<file path="src/rtl/peripheral_spram_wb_slave.sv">
// Wishbone B3 slave front-end for a single-port RAM core: classic cycles plus
// CTI/BTE incrementing bursts sustained at one acknowledge per clock.
`timescale 1ns/1ps
module peripheral_spram_wb_slave #(
    parameter int DEPTH = 256,
    parameter int AW    = $clog2(DEPTH),
    parameter int DW    = 32
) (
    input  logic          wb_clk_i,
    input  logic          wb_rst_i,
    input  logic [31:0]   wb_adr_i,
    input  logic [DW-1:0] wb_dat_i,
    input  logic [3:0]    wb_sel_i,
    input  logic          wb_we_i,
    input  logic [2:0]    wb_cti_i,
    input  logic [1:0]    wb_bte_i,
    input  logic          wb_cyc_i,
    input  logic          wb_stb_i,
    output logic [DW-1:0] wb_dat_o,
    output logic          wb_ack_o,
    output logic          wb_err_o,
    output logic [3:0]    ram_we,
    output logic [DW-1:0] ram_din,
    output logic [AW-1:0] ram_waddr,
    output logic [AW-1:0] ram_raddr,
    input  logic [DW-1:0] ram_dout
);

    typedef enum logic [1:0] {
        IDLE,
        CLASSIC,
        BURST
    } state_t;

    localparam logic [2:0] CTI_CLASSIC = 3'b000;
    localparam logic [2:0] CTI_INCR    = 3'b010;
    localparam logic [2:0] CTI_END     = 3'b111;

    state_t        state;
    state_t        state_next;
    logic          ack_next;
    logic          err_next;
    logic          req;
    logic [AW-1:0] word_adr;
    logic [AW-1:0] wrap_mask;
    logic [AW-1:0] burst_adr;
    logic          unused_adr;

    assign req       = wb_cyc_i & wb_stb_i;
    assign word_adr  = wb_adr_i[AW+1:2];
    assign unused_adr = ^{wb_adr_i[31:AW+2], wb_adr_i[1:0]};

    // Bits that advance in a burst; the rest of the word address is held.
    always_comb begin
        case (wb_bte_i)
            2'b01:   wrap_mask = AW'(4'h3);
            2'b10:   wrap_mask = AW'(4'h7);
            2'b11:   wrap_mask = AW'(4'hF);
            default: wrap_mask = '1;
        endcase
    end

    assign burst_adr = (word_adr & ~wrap_mask) | ((word_adr + AW'(1)) & wrap_mask);

    // Inside a burst the RAM is read one beat ahead so data meets the next ack.
    assign ram_raddr = (state == BURST) ? burst_adr : word_adr;
    assign ram_waddr = word_adr;
    assign ram_din   = wb_dat_i;
    assign ram_we    = wb_sel_i & {4{wb_we_i & req & wb_ack_o}};
    assign wb_dat_o  = ram_dout;

    // NOTE: flops use non-blocking assignments so every register samples
    // values from before the edge, independent of statement order.
    always_ff @(posedge wb_clk_i or posedge wb_rst_i) begin
        if (wb_rst_i) begin
            state    <= IDLE;
            wb_ack_o <= 1'b0;
            wb_err_o <= 1'b0;
        end else begin
            state    <= state_next;
            wb_ack_o <= ack_next;
            wb_err_o <= err_next;
        end
    end

    // NOTE: every output of this block gets a default first, so no path
    // through the case statement can leave a value held (no latches).
    always_comb begin
        state_next = state;
        ack_next   = 1'b0;
        err_next   = 1'b0;
        case (state)
            IDLE: begin
                if (req) begin
                    if (wb_cti_i == CTI_INCR) begin
                        state_next = BURST;
                        ack_next   = 1'b1;
                    end else if (wb_cti_i == CTI_CLASSIC || wb_cti_i == CTI_END) begin
                        state_next = CLASSIC;
                        ack_next   = 1'b1;
                    end else begin
                        state_next = CLASSIC;
                        err_next   = 1'b1;
                    end
                end
            end
            CLASSIC: begin
                state_next = IDLE;
            end
            BURST: begin
                if (req && wb_cti_i == CTI_INCR) begin
                    ack_next = 1'b1;
                end else begin
                    state_next = IDLE;
                end
            end
            default: begin
                state_next = IDLE;
            end
        endcase
    end

endmodule

</file>
<file path="config.mk">
export PLATFORM = asap7
export DESIGN_NAME = peripheral_spram_wb_slave
export DESIGN_NICKNAME = d
export VERILOG_FILES = /design/src/rtl/peripheral_spram_wb_slave.sv
export SDC_FILE = /design/constraint.sdc
export NUM_CORES = 1
export LEC_CHECK = 0
export BUFFER_PORTS_ARGS = -buffer_cell BUFx2_ASAP7_75t_R
export CAP_MARGIN = 25
export CORE_AREA = 2 2 9.3 8
export CORNER = BC
export DETAILED_ROUTE_END_ITERATION = 7
export DIE_AREA = 0 0 11.3 10
export HOLD_SLACK_MARGIN = 5.0
export PLACE_DENSITY = 0.91
export SYNTH_ARGS = -nofsm -noshare
export SYNTH_HDL_FRONTEND = slang
export SYNTH_SLANG_ARGS = --single-unit
</file>
<file path="constraint.sdc">
# times in ps, capacitances in fF
create_clock -name wb_clk_i -period 250 [get_ports wb_clk_i]
set_input_delay 0 -clock wb_clk_i [delete_from_list [all_inputs] [get_ports wb_clk_i]]
set_output_delay 0 -clock wb_clk_i [all_outputs]
set_load 2 [all_outputs]
</file>
<file path="asap7_excerpts/config.mk">
# Excerpt of asap7/config.mk
# A value set with ?= is a default, which the design's own settings replace.
export DONT_USE_CELLS          = *x1p*_ASAP7* *xp*_ASAP7*
export DONT_USE_CELLS          += SDF* ICG*
export PLACE_DENSITY ?= 0.60
export MIN_ROUTING_LAYER       ?= M2
export MIN_CLK_ROUTING_LAYER   ?= M4
export MAX_ROUTING_LAYER       ?= M7
</file>
<file path="asap7_excerpts/tech.lef">
# Excerpt of asap7/lef/asap7_tech_1x_201209.lef
LAYER M1
  TYPE ROUTING ;
  DIRECTION VERTICAL ;
  PITCH 0.036 ;
  WIDTH 0.018 ;
END M1
LAYER M2
  TYPE ROUTING ;
  DIRECTION HORIZONTAL ;
  WIDTH 0.018 ;
  PITCH 0.045 0.036 ;
END M2
LAYER M3
  TYPE ROUTING ;
  DIRECTION VERTICAL ;
  PITCH 0.036 ;
  WIDTH 0.018 ;
END M3
LAYER M4
  TYPE ROUTING ;
  DIRECTION HORIZONTAL ;
  PITCH 0.048 ;
  WIDTH 0.024 ;
END M4
LAYER M5
  TYPE ROUTING ;
  DIRECTION VERTICAL ;
  PITCH 0.048 ;
  WIDTH 0.024 ;
END M5
LAYER M6
  TYPE ROUTING ;
  DIRECTION HORIZONTAL ;
  PITCH 0.064 ;
  WIDTH 0.032 ;
END M6
LAYER M7
  TYPE ROUTING ;
  DIRECTION VERTICAL ;
  PITCH 0.064 ;
  WIDTH 0.032 ;
  TYPE ROUTING ;
  DIRECTION VERTICAL ;
END M7
# Excerpt of asap7/lef/asap7sc7p5t_28_R_1x_220121a.lef
SITE asap7sc7p5t
  CLASS CORE ;
  SIZE 0.054 BY 0.270 ;
END asap7sc7p5t
</file>
<file path="asap7_excerpts/setRC.tcl">
# Excerpt of asap7/setRC.tcl
# kohm/um and fF/um, for estimates until the routed wires are extracted.
set_layer_rc -layer M2 -resistance 4.62311E-02 -capacitance 1.84542E-01
set_layer_rc -layer M3 -resistance 3.63251E-02 -capacitance 1.53955E-01
set_layer_rc -layer M4 -resistance 2.03083E-02 -capacitance 1.89434E-01
set_layer_rc -layer M5 -resistance 1.93005E-02 -capacitance 1.71593E-01
set_layer_rc -layer M6 -resistance 1.18619E-02 -capacitance 1.76146E-01
set_layer_rc -layer M7 -resistance 1.25311E-02 -capacitance 1.47030E-01
set_wire_rc -signal -resistance 3.23151E-02 -capacitance 1.73323E-01
set_wire_rc -clock -resistance 5.13971E-02 -capacitance 1.44549E-01
</file>
<file path="asap7_excerpts/cells.lib">
/* Parts of the Liberty data used for synthesis and timing (excerpt, values as in the source).
   Cells: for some kinds of gate, the type with the most instances after synthesis (run 1). Some
   cells of the worst setup path after synthesis (run 1) are included. Some of that path's arcs have
   their delay table, with only the index points near the path's slews and loads. Of an arc's
   conditions, only those that set its delay on the path are kept. The other tables are samples, cut
   to their first index points. All files have the units and conditions of the first. Everything
   else is left out. */
/* asap7/lib/NLDM/asap7sc7p5t_INVBUF_RVT_FF_nldm_220122.lib.gz */
library (asap7sc7p5t_INVBUF_RVT_FF_nldm_211120) {
  delay_model : table_lookup;
  capacitive_load_unit (1,ff);
  leakage_power_unit : "1pW";
  time_unit : "1ps";
  voltage_unit : "1V";
  nom_temperature : 0;
  nom_voltage : 0.77;
  operating_conditions (PVT_0P77V_0C) {
    process : 1;
    temperature : 0;
    voltage : 0.77;
  }
  power_lut_template (power_template_7x7_x1) {
    variable_1 : input_transition_time;
    variable_2 : total_output_net_capacitance;
  }
  cell (BUFx2_ASAP7_75t_R) {
    area : 0.0729;
    leakage_power () {
      value : 86.9786;
    }
    pin (Y) {
      direction : output;
      function : "A";
      internal_power () {
        related_pin : "A";
        rise_power (power_template_7x7_x1) {
          index_1 ("5, 10");
          index_2 ("1.44, 2.88");
          values ( \
            "0.225307, 0.235589", \
            "0.218563, 0.227516" \
          );
        }
      }
    }
    pin (A) {
      direction : input;
      capacitance : 0.577042;
    }
  }
  cell (INVx1_ASAP7_75t_R) {
    area : 0.04374;
    leakage_power () {
      value : 32.6162;
    }
    pin (Y) {
      direction : output;
      function : "!A";
    }
    pin (A) {
      direction : input;
      capacitance : 0.683716;
    }
  }
}
/* asap7/lib/NLDM/asap7sc7p5t_SIMPLE_RVT_FF_nldm_211120.lib.gz */
library (asap7sc7p5t_SIMPLE_RVT_FF_nldm_250407) {
  lu_table_template (delay_template_7x7) {
    variable_1 : input_net_transition;
    variable_2 : total_output_net_capacitance;
  }
  cell (AND3x1_ASAP7_75t_R) {
    area : 0.08748;
    cell_leakage_power : 64.4823;
    leakage_power () {
      value : 64.4823;
    }
    pin (Y) {
      direction : output;
      function : "(A * B * C)";
    }
    pin (A) {
      direction : input;
      capacitance : 0.653322;
    }
    pin (B) {
      direction : input;
      capacitance : 0.612447;
    }
    pin (C) {
      direction : input;
      capacitance : 0.645417;
    }
  }
  cell (OR3x2_ASAP7_75t_R) {
    area : 0.10206;
    pin (Y) {
      direction : output;
      function : "(A) + (B) + (C)";
      timing () {
        related_pin : "B";
        timing_sense : positive_unate;
        timing_type : combinational;
        cell_fall (delay_template_7x7) {
          index_1 ("20, 40, 80");
          index_2 ("2.88, 5.76");
          values ( \
            "30.1221, 34.8466", \
            "34.3458, 39.1263", \
            "40.9262, 45.8467" \
          );
        }
      }
    }
    pin (A) {
      direction : input;
      capacitance : 0.654571;
    }
    pin (B) {
      direction : input;
      capacitance : 0.613134;
    }
    pin (C) {
      direction : input;
      capacitance : 0.643408;
    }
  }
  cell (OR4x1_ASAP7_75t_R) {
    area : 0.10206;
    pin (Y) {
      direction : output;
      function : "(A) + (B) + (C) + (D)";
      timing () {
        related_pin : "C";
        timing_sense : positive_unate;
        timing_type : combinational;
        cell_fall (delay_template_7x7) {
          index_1 ("10, 20");
          index_2 ("0.72, 1.44, 2.88");
          values ( \
            "25.9044, 28.7735, 33.4832", \
            "27.6714, 30.5369, 35.2469" \
          );
        }
      }
    }
    pin (A) {
      direction : input;
      capacitance : 0.65693;
    }
    pin (B) {
      direction : input;
      capacitance : 0.613645;
    }
    pin (C) {
      direction : input;
      capacitance : 0.612334;
    }
    pin (D) {
      direction : input;
      capacitance : 0.630443;
    }
  }
  cell (XNOR2x1_ASAP7_75t_R) {
    area : 0.17496;
    pin (Y) {
      direction : output;
      function : "(A * B) + (!A * !B)";
      timing () {
        related_pin : "B";
        timing_sense : positive_unate;
        timing_type : combinational;
        when : "A";
        cell_fall (delay_template_7x7) {
          index_1 ("10, 20");
          index_2 ("1.44, 2.88");
          values ( \
            "16.2106, 19.374", \
            "19.1772, 22.3421" \
          );
        }
      }
    }
    pin (A) {
      direction : input;
      capacitance : 1.68122;
    }
    pin (B) {
      direction : input;
      capacitance : 1.69924;
    }
  }
}
/* asap7/lib/NLDM/asap7sc7p5t_SEQ_RVT_FF_nldm_220123.lib */
library (asap7sc7p5t_SEQ_RVT_FF_nldm_220123) {
  lu_table_template (delay_template_7x7) {
    variable_1 : input_net_transition;
    variable_2 : total_output_net_capacitance;
  }
  cell (DFFASRHQNx1_ASAP7_75t_R) {
    area : 0.37908;
    pin (QN) {
      direction : output;
      function : "IQN";
      timing () {
        related_pin : "CLK";
        timing_sense : non_unate;
        timing_type : rising_edge;
        cell_fall (delay_template_7x7) {
          index_1 ("5, 10");
          index_2 ("1.44, 2.88, 5.76, 11.52");
          values ( \
            "40.4407, 46.7566, 56.3899, 71.9257", \
            "41.9779, 48.2945, 57.9249, 73.4601" \
          );
        }
      }
    }
    pin (CLK) {
      direction : input;
      capacitance : 0.503152;
    }
    pin (D) {
      direction : input;
      capacitance : 0.623429;
    }
    pin (RESETN) {
      direction : input;
      capacitance : 0.802909;
    }
    pin (SETN) {
      direction : input;
      capacitance : 1.16446;
    }
    ff (IQN,IQNN) {
      clear : "!SETN";
      clocked_on : "CLK";
      next_state : "!D";
      preset : "!RESETN";
    }
  }
}
</file>
# Word level (Yosys, flattened, before mapping)
# Cells that the tools add are included.
[totals]
reg_bits = 4
output_inout_bits = 86
elab_cells = 40
[op_classes]
n_addsub = 1
eq_ne = 8
n_mux = 15
n_bitwise = 8
n_reduce_logical = 5
[op_table]
columns = ["operator", "n"]
rows = [
  ["$pmux 8 s3", 1],
  ["$and 8x8->8", 2],
  ["$add 8x1->8 const B", 1],
  ["$mux 1", 8],
  ["$mux 8", 1],
  ["$not 8->8", 1],
  ["$or 8x8->8", 1],
  ["$eq 2x2->1 const B", 3],
  ["$mux 2", 3],
  ["$and 4x4->4", 1],
  ["$ne 2x2->1 const B", 2],
  ["$pmux 2 s2", 1],
  ["$and 1x1->1", 3],
  ["$eq 3x2->1 const B", 1],
  ["$eq 3x3->1 const B", 1],
  ["$logic_not 3->1", 1],
  ["$eq 2x1->1 const B", 1],
  ["$logic_not 2->1", 1],
  ["$pmux 1 s2", 1],
  ["$reduce_and 2->1", 1],
  ["$logic_and 1x1->1", 1],
  ["$logic_or 1x1->1", 1],
]

# Depth between registers and ports, before layout
# Gate-level depths: netlist (run 1).
[logic_depth]
ltp_word = 6
ltp_mapped = 4
mapped_depth_nobuf = 4

# Least setup slack after synthesis (run 1)
# Ideal clock, no wire load.
[synth_timing]
path_type = "flip-flop to output port"
startpoint = "register state[1]"
endpoint = "output ram_raddr[5]"
arrival_ps = 132.2
t_required_ps = 250.0
setup_slack_ps = 117.8
path_stages_with_launch = 4
path_cell_list = "DFFASRHQNx1 > OR3x2 > OR4x1 > XNOR2x1"
[synth_between]
elab_chain_len = 2
[synth_rtl]
columns = ["item", "line", "source"]
rows = [
  ["start: declaration", "39", "state_t state;"],
  ["start signal: assignment", "80", "state <= state_next;"],
  ["$eq 2x2->1", "66", "assign ram_raddr = (state == BURST) ? burst_adr : word_adr;"],
  ["$mux 8", "66", ""],
  ["end: declaration", "25", "output logic [AW-1:0] ram_raddr,"],
]
# No other way between the ends.

# Worst setup path in the final report (run 1)
# Same ends and word-level chain as after synthesis.

# Use of the excerpt's cells after synthesis (run 1)
[synth_cell_usage]
columns = ["cell_type", "n", "area_um2"]
rows = [
  ["BUFx2", 72, 5.249],
  ["INVx1", 11, 0.481],
  ["AND3x1", 6, 0.525],
  ["DFFASRHQNx1", 4, 1.516],
  ["XNOR2x1", 4, 0.700],
  ["OR4x1", 2, 0.204],
  ["OR3x2", 1, 0.102],
  ["other types (10)", 25, 2.566],
  ["all cells", 125, 11.343],
]

# Slew, load and delay along the worst setup path after synthesis (run 1)
# Ideal clock, no wire load.
[synth_path_start]
path_type = "flip-flop to output port"
launch_clock_arrival_ps = 0.0
[synth_path_arcs]
columns = ["cell_type", "arc", "edge_in_out", "in_slew_ps", "fanout", "load_fF", "cell_delay_ps"]
rows = [
  ["DFFASRHQNx1", "CLK -> QN", "rise -> fall", 0.0, 6, 3.88, 48.6],
  ["OR3x2", "B -> Y", "fall -> fall", 31.6, 6, 3.74, 34.0],
  ["OR4x1", "C -> Y", "fall -> fall", 16.3, 1, 1.70, 30.7],
  ["XNOR2x1", "B -> Y", "fall -> fall", 15.0, 1, 2.00, 18.9],
]
[synth_path_end]
arrival_ps = 132.2
t_required_ps = 250.0
setup_slack_ps = 117.8

==> results of run 1 <==
-- worst max-delay path, stage by stage (launching register included) --
cell         delay [ps]
DFFASRHQNx1          54
OR3x2                37
OR4x1                32
XNOR2x1              16
BUFx2                16
-- routing by layer --
metal	global-route usage, %	vias to the layer above
M1	-	403
M2	7.109	453
M3	9.619	178
M4	4.703	112
M5	6.876	0
M6	0	0
M7	0	-
-- placed cells by master (no fill, tap or decap) --
master | netlist | routed
AO21x1 | 1 | 1
AND4x1 | 2 | 2
TIEHIx1 | 1 | 4
NAND2x1 | 3 | 3
OA21x2 | 2 | 2
DFFASRHQNx1 | 4 | 4
OR3x1 | 5 | 5
XOR2x2 | 2 | 2
INVx1 | 11 | 11
NOR2x1 | 2 | 2
XNOR2x1 | 4 | 4
BUFx2 | 72 | 118
OR3x2 | 1 | 1
AND3x1 | 6 | 6
XNOR2x2 | 3 | 3
OR4x1 | 2 | 2
AND2x2 | 4 | 4
-- logic make-up after synthesis --
logic type | Yosys count
other | 1
XOR/XNOR | 9
buffers and inverters | 83
AO/OA/AOI/OAI | 3
AND/OR/NAND/NOR | 25
flip-flops | 4
-- path summary, 6_finish.rpt --
kind	end	depth (start not counted)	slack (ps)	startpoint
hold reg to reg	wb_err_o	1	55	state[1]
setup / recovery	ram_raddr[5]	4	69	state[1]
max in group asynchronous	wb_err_o	5	229	wb_rst_i
hold / removal	state[0]	3	6	wb_cyc_i
setup reg to reg	state[1]	3	124	state[0]
min in group asynchronous	state[1]	5	10	wb_rst_i
-- per-stage QoR --
step / std cells / power (uW) / utilization (%)
final: 216 / 112.8 / 39.13
after global routing: 216 / 117.6 / 39.13
after global placement: 141 / 50.63 / 25.80
after detailed placement: 141 / 51.00 / 25.80
after floorplan: 128 / 67.59 / -
after CTS: 216 / 114.2 / 39.13
-- state kept, by name, indices dropped and copies added, names as in the netlist --
signal	cells
state	2
wb_ack_o	1
wb_err_o	1
-- what timing repair did --
| action | CTS | global route |
|---|---|---|
| endpoints found under the hold margin | 71 | 0 |
| gates resized for setup | 0 | 0 |
| hold buffers | 72 | 0 |
-- cell type report --
class	count	area, sq um	share of cell area [%]
clock buffers	3	0.2187	1.362
well taps	42	1.225	7.629
repair buffers	115	8.384	52.23
flip-flops and latches	4	1.516	9.446
multi-input cells	37	4.053	25.25
tie cells	4	0.1750	1.090
inverters	11	0.4811	2.997
-- power by group through the flow --
stage	Clock [uW]	Sequential, uW	Combinational, uW
6_report	24.7	17.1	71.1
3_5_place_dp	0	17.3	33.7
4_1_cts	25.0	17.1	72.2
5_1_grt	25.8	17.2	74.6
2_1_floorplan	0	17.1	50.5
3_3_place_gp	0	17.3	33.4
==> out/metrics.csv, run 1 <==
stage,metric,value,unit
global_routing,number of global-route vias before repair,1277,
route,M2 WL,132,um
pwr,combinational power share,63.0,%
route,DRT iter0 DRCs,10,
synth,"Distinct cells, synth",17,
placed_design,dpl ws,95.70,ps
route,Wirelength per Cell,2.597,um
placed_design,Buffers on Ports,43,
synth,top_reg_cell synth,DFFASRHQNx1,
pwr,Int Pwr,68.98,uW
clock_network,Sink Count,4,
sta,final setup violation count,0,
pwr,Clk network pwr share,21.9,%
floorplanning,die area,113.0,sq um
status,status,completed,
synth,asr flop ratio synth,100.0,%
route,via count,1146,
clock_network,postcts setup bufs,0,
synth,XOR/XNOR share of the synthesized area,13.24,%
sta,max-slew violation count,0,
route,top sig layer,M5,
sta,RSZ-0062 raised after global routing,no,
synth,Synth top area share,46.27,%
synth,simple-gate portion of the synthesized area,19.92,%
setup_path,critical path data required time,250,ps
route,M3 wire length,221,um
pwr,P per Cell Area,7028,mW/mm^2
route,Residual DRC,0,
sta,Tmin final,180.6,ps
pwr,peak supply drop,1.210,mV
global_routing,Overflow after GRT,0,
route,Post-Route WL,561,um
route,First-pass DRT Iterations,2,
floorplanning,Top Ports,196,
setup_path,Worst Setup End Kind,output port,
route,wire length on M4,87,um
global_routing,first-pass GRT wire length,775,um
pwr,Leak,0.009139,uW
clock_network,"CTS clk-pin slew, worst paths",7,ps
sta,hold_ws,5.730,ps
final_layout,P&R area growth vs syn,41.52,%
synth,Area contributors post-synth,"BUFx2, DFFASRHQNx1, XNOR2x1, AND3x1, INVx1",
synth,Compound-Gate Fraction of Synth Area,2.571,%
final_layout,fin area,16.05,sq um
clock_network,CTS H-Tree Depth,1,
final_layout,share of cells above drive strength 1,74.71,%
floorplanning,Cell Rows,21,
clock_network,CTS Buffer Depth,2,
clock_network,total CTS buffers,3,
synth,synthesized area,11.34,sq um
sta,final cycle utilization of the critical path,72.24,%
sta,Final Hold Fails,0,
synth,sequential area share after synthesis,13.37,%
placed_design,Post-DP Area,10.59,sq um
synth,post-synth top area cell,BUFx2,
setup_path,CP Launch Type,flip-flop,
sta,final worst slack,69.41,ps
global_routing,largest net degree at the start of global routing,7,
synth,post-synthesis adder-cell area fraction,0,%
sta,Max Clk Rate,5.537,GHz
synth,Synth top cells by count,"BUFx2, INVx1, AND3x1",
sta,Max transition margin,87.33,%
route,vias per cell,5.306,
synth,main combinational cell family by area after synthesis,buffers and inverters,
setup_path,critical path arrival,181,ps
setup_path,crit-path max FO,6,
global_routing,total global-route track usage,5.571,%
clock_network,root buffer cell,BUFx2,
pwr,net switching share of the total power,38.85,%
pwr,Sequential Power Share,15.1,%
sta,final setup TNS,0,ps
pwr,P_sw,43.83,uW
clock_network,CTS tree,done,
final_layout,# diodes,0,
synth,yosys warns,1,
floorplanning,chip height,10,um
synth,"count leader, synth",BUFx2,
route,Routed Antenna Nets,0,
floorplanning,core area,41.03,sq um
placed_design,DP HPWL,233.1,um
job,max-cap viol count,0,
hold_path,worst hold path class,primary input to flip-flop,
synth,cells after synthesis,125,
sta,Worst Tran Pin Value,40.53,ps
final_layout,final net count,286,
sta,skew final,0.7009,ps
clock_network,clock latency on the worst-skew pair,25,ps
placed_design,GP Congestion,0.4888,
final_layout,fillers,233,
synth,syn_area_per_cell,0.09074,sq um
floorplanning,Initial Util,27.65,%
synth,"flops & latches, synth",4,
setup_path,Crit Path Class,flip-flop to output port,
floorplanning,Die W,11.30,um
(Power assumes the default switching activity.)
==> inputs of run 2 (changes only) <==
- CORE_AREA: 2 2 9.3 8 -> 2 2 10 8.6
- DIE_AREA: 0 0 11.3 10 -> 0 0 12 10.6
- PLACE_DENSITY: 0.91 -> 0.81
- clock period: 250 -> 166 ps (I/O delays scaled with it)
==> run 2 against run 1 <==
Die area increased by 13%. The flow now finishes with violations (negative setup slack). Sequential power increased by 46%. Flip-flop and latch count unchanged. First-iteration DRC count increased by 120%. Combinational power increased by 55%. Core utilization decreased by 5.7 points. Clock power increased by 53%. Via count increased by 0.26%. Clock skew about the same. Critical path type unchanged. Worst setup slack got worse by 69 ps.
==> out/metrics.csv, run 2 (synthesis results as in run 1) <==
stage,metric,value,unit,change
pwr,P per Cell Area,10500,mW/mm^2,+49%
route,Post-Route WL,562,um,+0.18%
route,via count,1149,,+0.26%
hold_path,Worst Hold Path EP,state[0],,
status,status,"complete, but fails checks",,
placed_design,DP HPWL,232.8,um,-0.13%
sta,final setup TNS,-0.001874,ps,-0.001874 ps
global_routing,number of global-route vias before repair,1235,,-3.3%
floorplanning,Top Ports,196,,unchanged
final_layout,Multi-input gate area,4.053,sq um,unchanged
setup_path,crit-path max FO,6,,unchanged
clock_network,total CTS buffers,3,,unchanged
floorplanning,Cell Rows,23,,+9.5%
clock_network,CTS Buffer Depth,2,,unchanged
setup_path,Worst Setup End Kind,output port,,
clock_network,CTS tree,done,,
global_routing,largest net degree at the start of global routing,7,,unchanged
final_layout,share of cells above drive strength 1,75.14,%,+0.43 points
global_routing,Overflow after GRT,0,,unchanged
clock_network,Sink Count,4,,unchanged
route,DRT iter0 DRCs,22,,+12
setup_path,Reg-to-Reg Start,state[0],,
final_layout,fillers,249,,+6.9%
setup_path,"delay-heaviest family, CP",simple AND/OR/NAND/NOR gates,,
setup_path,crit path max-delay cell type,DFFASRHQNx1,,
hold_path,Cells on Worst Hold Path,3,,unchanged
setup_path,worst reg2reg path depth,4,,+1
route,Wirelength per Cell,2.520,um,-3.0%
global_routing,M2 GRT Util,6.862,%,-0.25 points
sta,max-slew violation count,0,,unchanged
sta,Worst Tran Pin Value,25.79,ps,-14.74 ps
final_layout,Biggest register,state,,
clock_network,postcts setup bufs,0,,unchanged
floorplanning,Die W,12,um,+6.2%
status,failing checks,negative setup slack,,
job,max-cap viol count,0,,unchanged
final_layout,max reg flops,2,,unchanged
floorplanning,core area,49.30,sq um,+20%
floorplanning,Initial Util,23.01,%,-4.6 points
setup_path,Levels on crit path,5,,+1
pwr,Leak,0.009545,uW,+4.4%
setup_path,Buf/Inv on CP,2,,+1
floorplanning,chip height,10.60,um,+6.0%
global_routing,total global-route track usage,4.921,%,-0.65 points
pwr,peak supply drop,1.734,mV,+43%
clock_network,CTS H-Tree Depth,1,,unchanged
sta,Max Clk Rate,6.024,GHz,
setup_path,R2R Path End,state[1],,
final_layout,register area,1.516,sq um,unchanged
final_layout,Largest regs,"state x2, wb_ack_o x1, wb_err_o x1",,
setup_path,max incr delay on CP,42,ps,-12 ps
setup_path,r2r setup slk,37,ps,-87 ps
final_layout,most used cells in the layout excluding fill and tap cells,"BUFx2, INVx1, BUFx3",,
setup_path,critical path arrival,166,ps,-15 ps
route,Routed Antenna Nets,0,,unchanged
sta,Final Hold Fails,0,,unchanged
clock_network,"CTS clk-pin slew, worst paths",7,ps,about the same
sta,final cycle utilization of the critical path,100.0,%,
hold_path,HP Start,wb_stb_i,,
route,First-pass DRT Iterations,2,,unchanged
global_routing,first-pass GRT wire length,787,um,+1.5%
final_layout,final core occ,33.45,%,-5.7 points
sta,hold_ws,5.406,ps,-0.3241 ps
placed_design,Cells after DPL,147,,+4.3%
clock_network,clock latency on the worst-skew pair,25,ps,about the same
hold_path,worst hold path class,primary input to flip-flop,,
placed_design,GP Congestion,0.4922,,+0.70%
sta,final setup violation count,1,,+1
floorplanning,die area,127.2,sq um,+13%
final_layout,final net count,289,,+1.0%
route,vias per cell,5.152,,-2.9%
placed_design,Buffers on Ports,43,,unchanged
setup_path,crit path cell chain,"INVx1, OR3x2, OR4x1, XNOR2x1, BUFx3",,
sta,final worst slack,-0.001874,ps,-69.41 ps
pwr,Pwr Total,173.1,uW,+53%
setup_path,Crit Path Class,flip-flop to output port,,
sta,RSZ-0062 raised after global routing,yes,,
sta,Max transition margin,91.94,%,+4.6 points
setup_path,CP Launch Type,flip-flop,,
final_layout,Layout Cells excl Fill,223,,+3.2%
global_routing,Most Crowded Layer GR,M3,,
sta,Tmin final,166.0,ps,
final_layout,P&R area growth vs syn,45.38,%,
final_layout,"commonest non-fill, non-tap cell in the layout",BUFx2,,
sta,skew final,0.6553,ps,-0.04559 ps
global_routing,M3 Use GR,8.138,%,-1.5 points
setup_path,critical path data required time,166,ps,-84 ps
final_layout,# diodes,0,,unchanged
clock_network,root buffer cell,BUFx2,,
route,Residual DRC,0,,unchanged
global_routing,Global Route M4 Usage,4.432,%,-0.27 points
-- run 2: changes by cell type in the layout (fill, tap and decap cells not counted) --
cell	before	now
BUFx3	0	7
BUFx2	118	114
-- run 2: worst register-to-register path, stage delays in order (launching register included) --
cell and delay [ps]:
DFFASRHQNx1 42, BUFx3 17, AND3x1 25, AND3x1 20
BUFx2 13
-- run 2: layout make-up --
| cell class | instances | area share, % |
|---|---|---|
| Clock buffer | 3 | 1.326 |
| Inverter | 11 | 2.918 |
| Multi-Input combinational cell | 37 | 24.58 |
| Sequential cell | 4 | 9.195 |
| Tap cell | 46 | 8.134 |
| Tie cell | 4 | 1.061 |
| Timing Repair Buffer | 118 | 52.79 |
-- run 2: how the worst max path moves through the flow --
stage	slack, ps	to	startpoint
after floorplan	34	ram_raddr[5]	state[1]
after global placement	26	ram_raddr[5]	state[0]
after detailed placement	26	ram_raddr[5]	state[0]
after CTS	0.3	ram_raddr[5]	state[0]
after global routing	-5	ram_raddr[5]	state[0]
final	-0.002	ram_raddr[7]	state[0]
-- run 2: layer usage --
layer	share of wire [%]	vias to the layer above	wire, um
M1	-	409	-
M2	25	445	142
M3	38	181	212
M4	16	110	88
M5	21	2	118
M6	0	2	0
M7	0	-	0
-- run 2: timing repair --
item | in CTS | in global routing
hold buffers | 73 | 0
pin swaps | 3 | 3
endpoints found under the hold margin | 71 | 0
setup endpoints to repair | 2 | 5
gates resized for setup | 2 | 3
-- run 2: where the power goes --
group | total, uW | internal, uW | switching [uW]
logic | 110 | 57.9 | 52.4
clock network | 37.8 | 23.7 | 14.0
registers | 25.0 | 24.4 | 0.643
-- run 2: stage by stage --
step	cell area, sq um	setup slack (ps)
6_report	16.49	-0.001874
5_1_grt	16.49	-4.726
4_1_cts	16.45	0.2644
3_5_place_dp	10.88	25.88
3_3_place_gp	10.88	26.07
2_1_floorplan	11.47	33.80
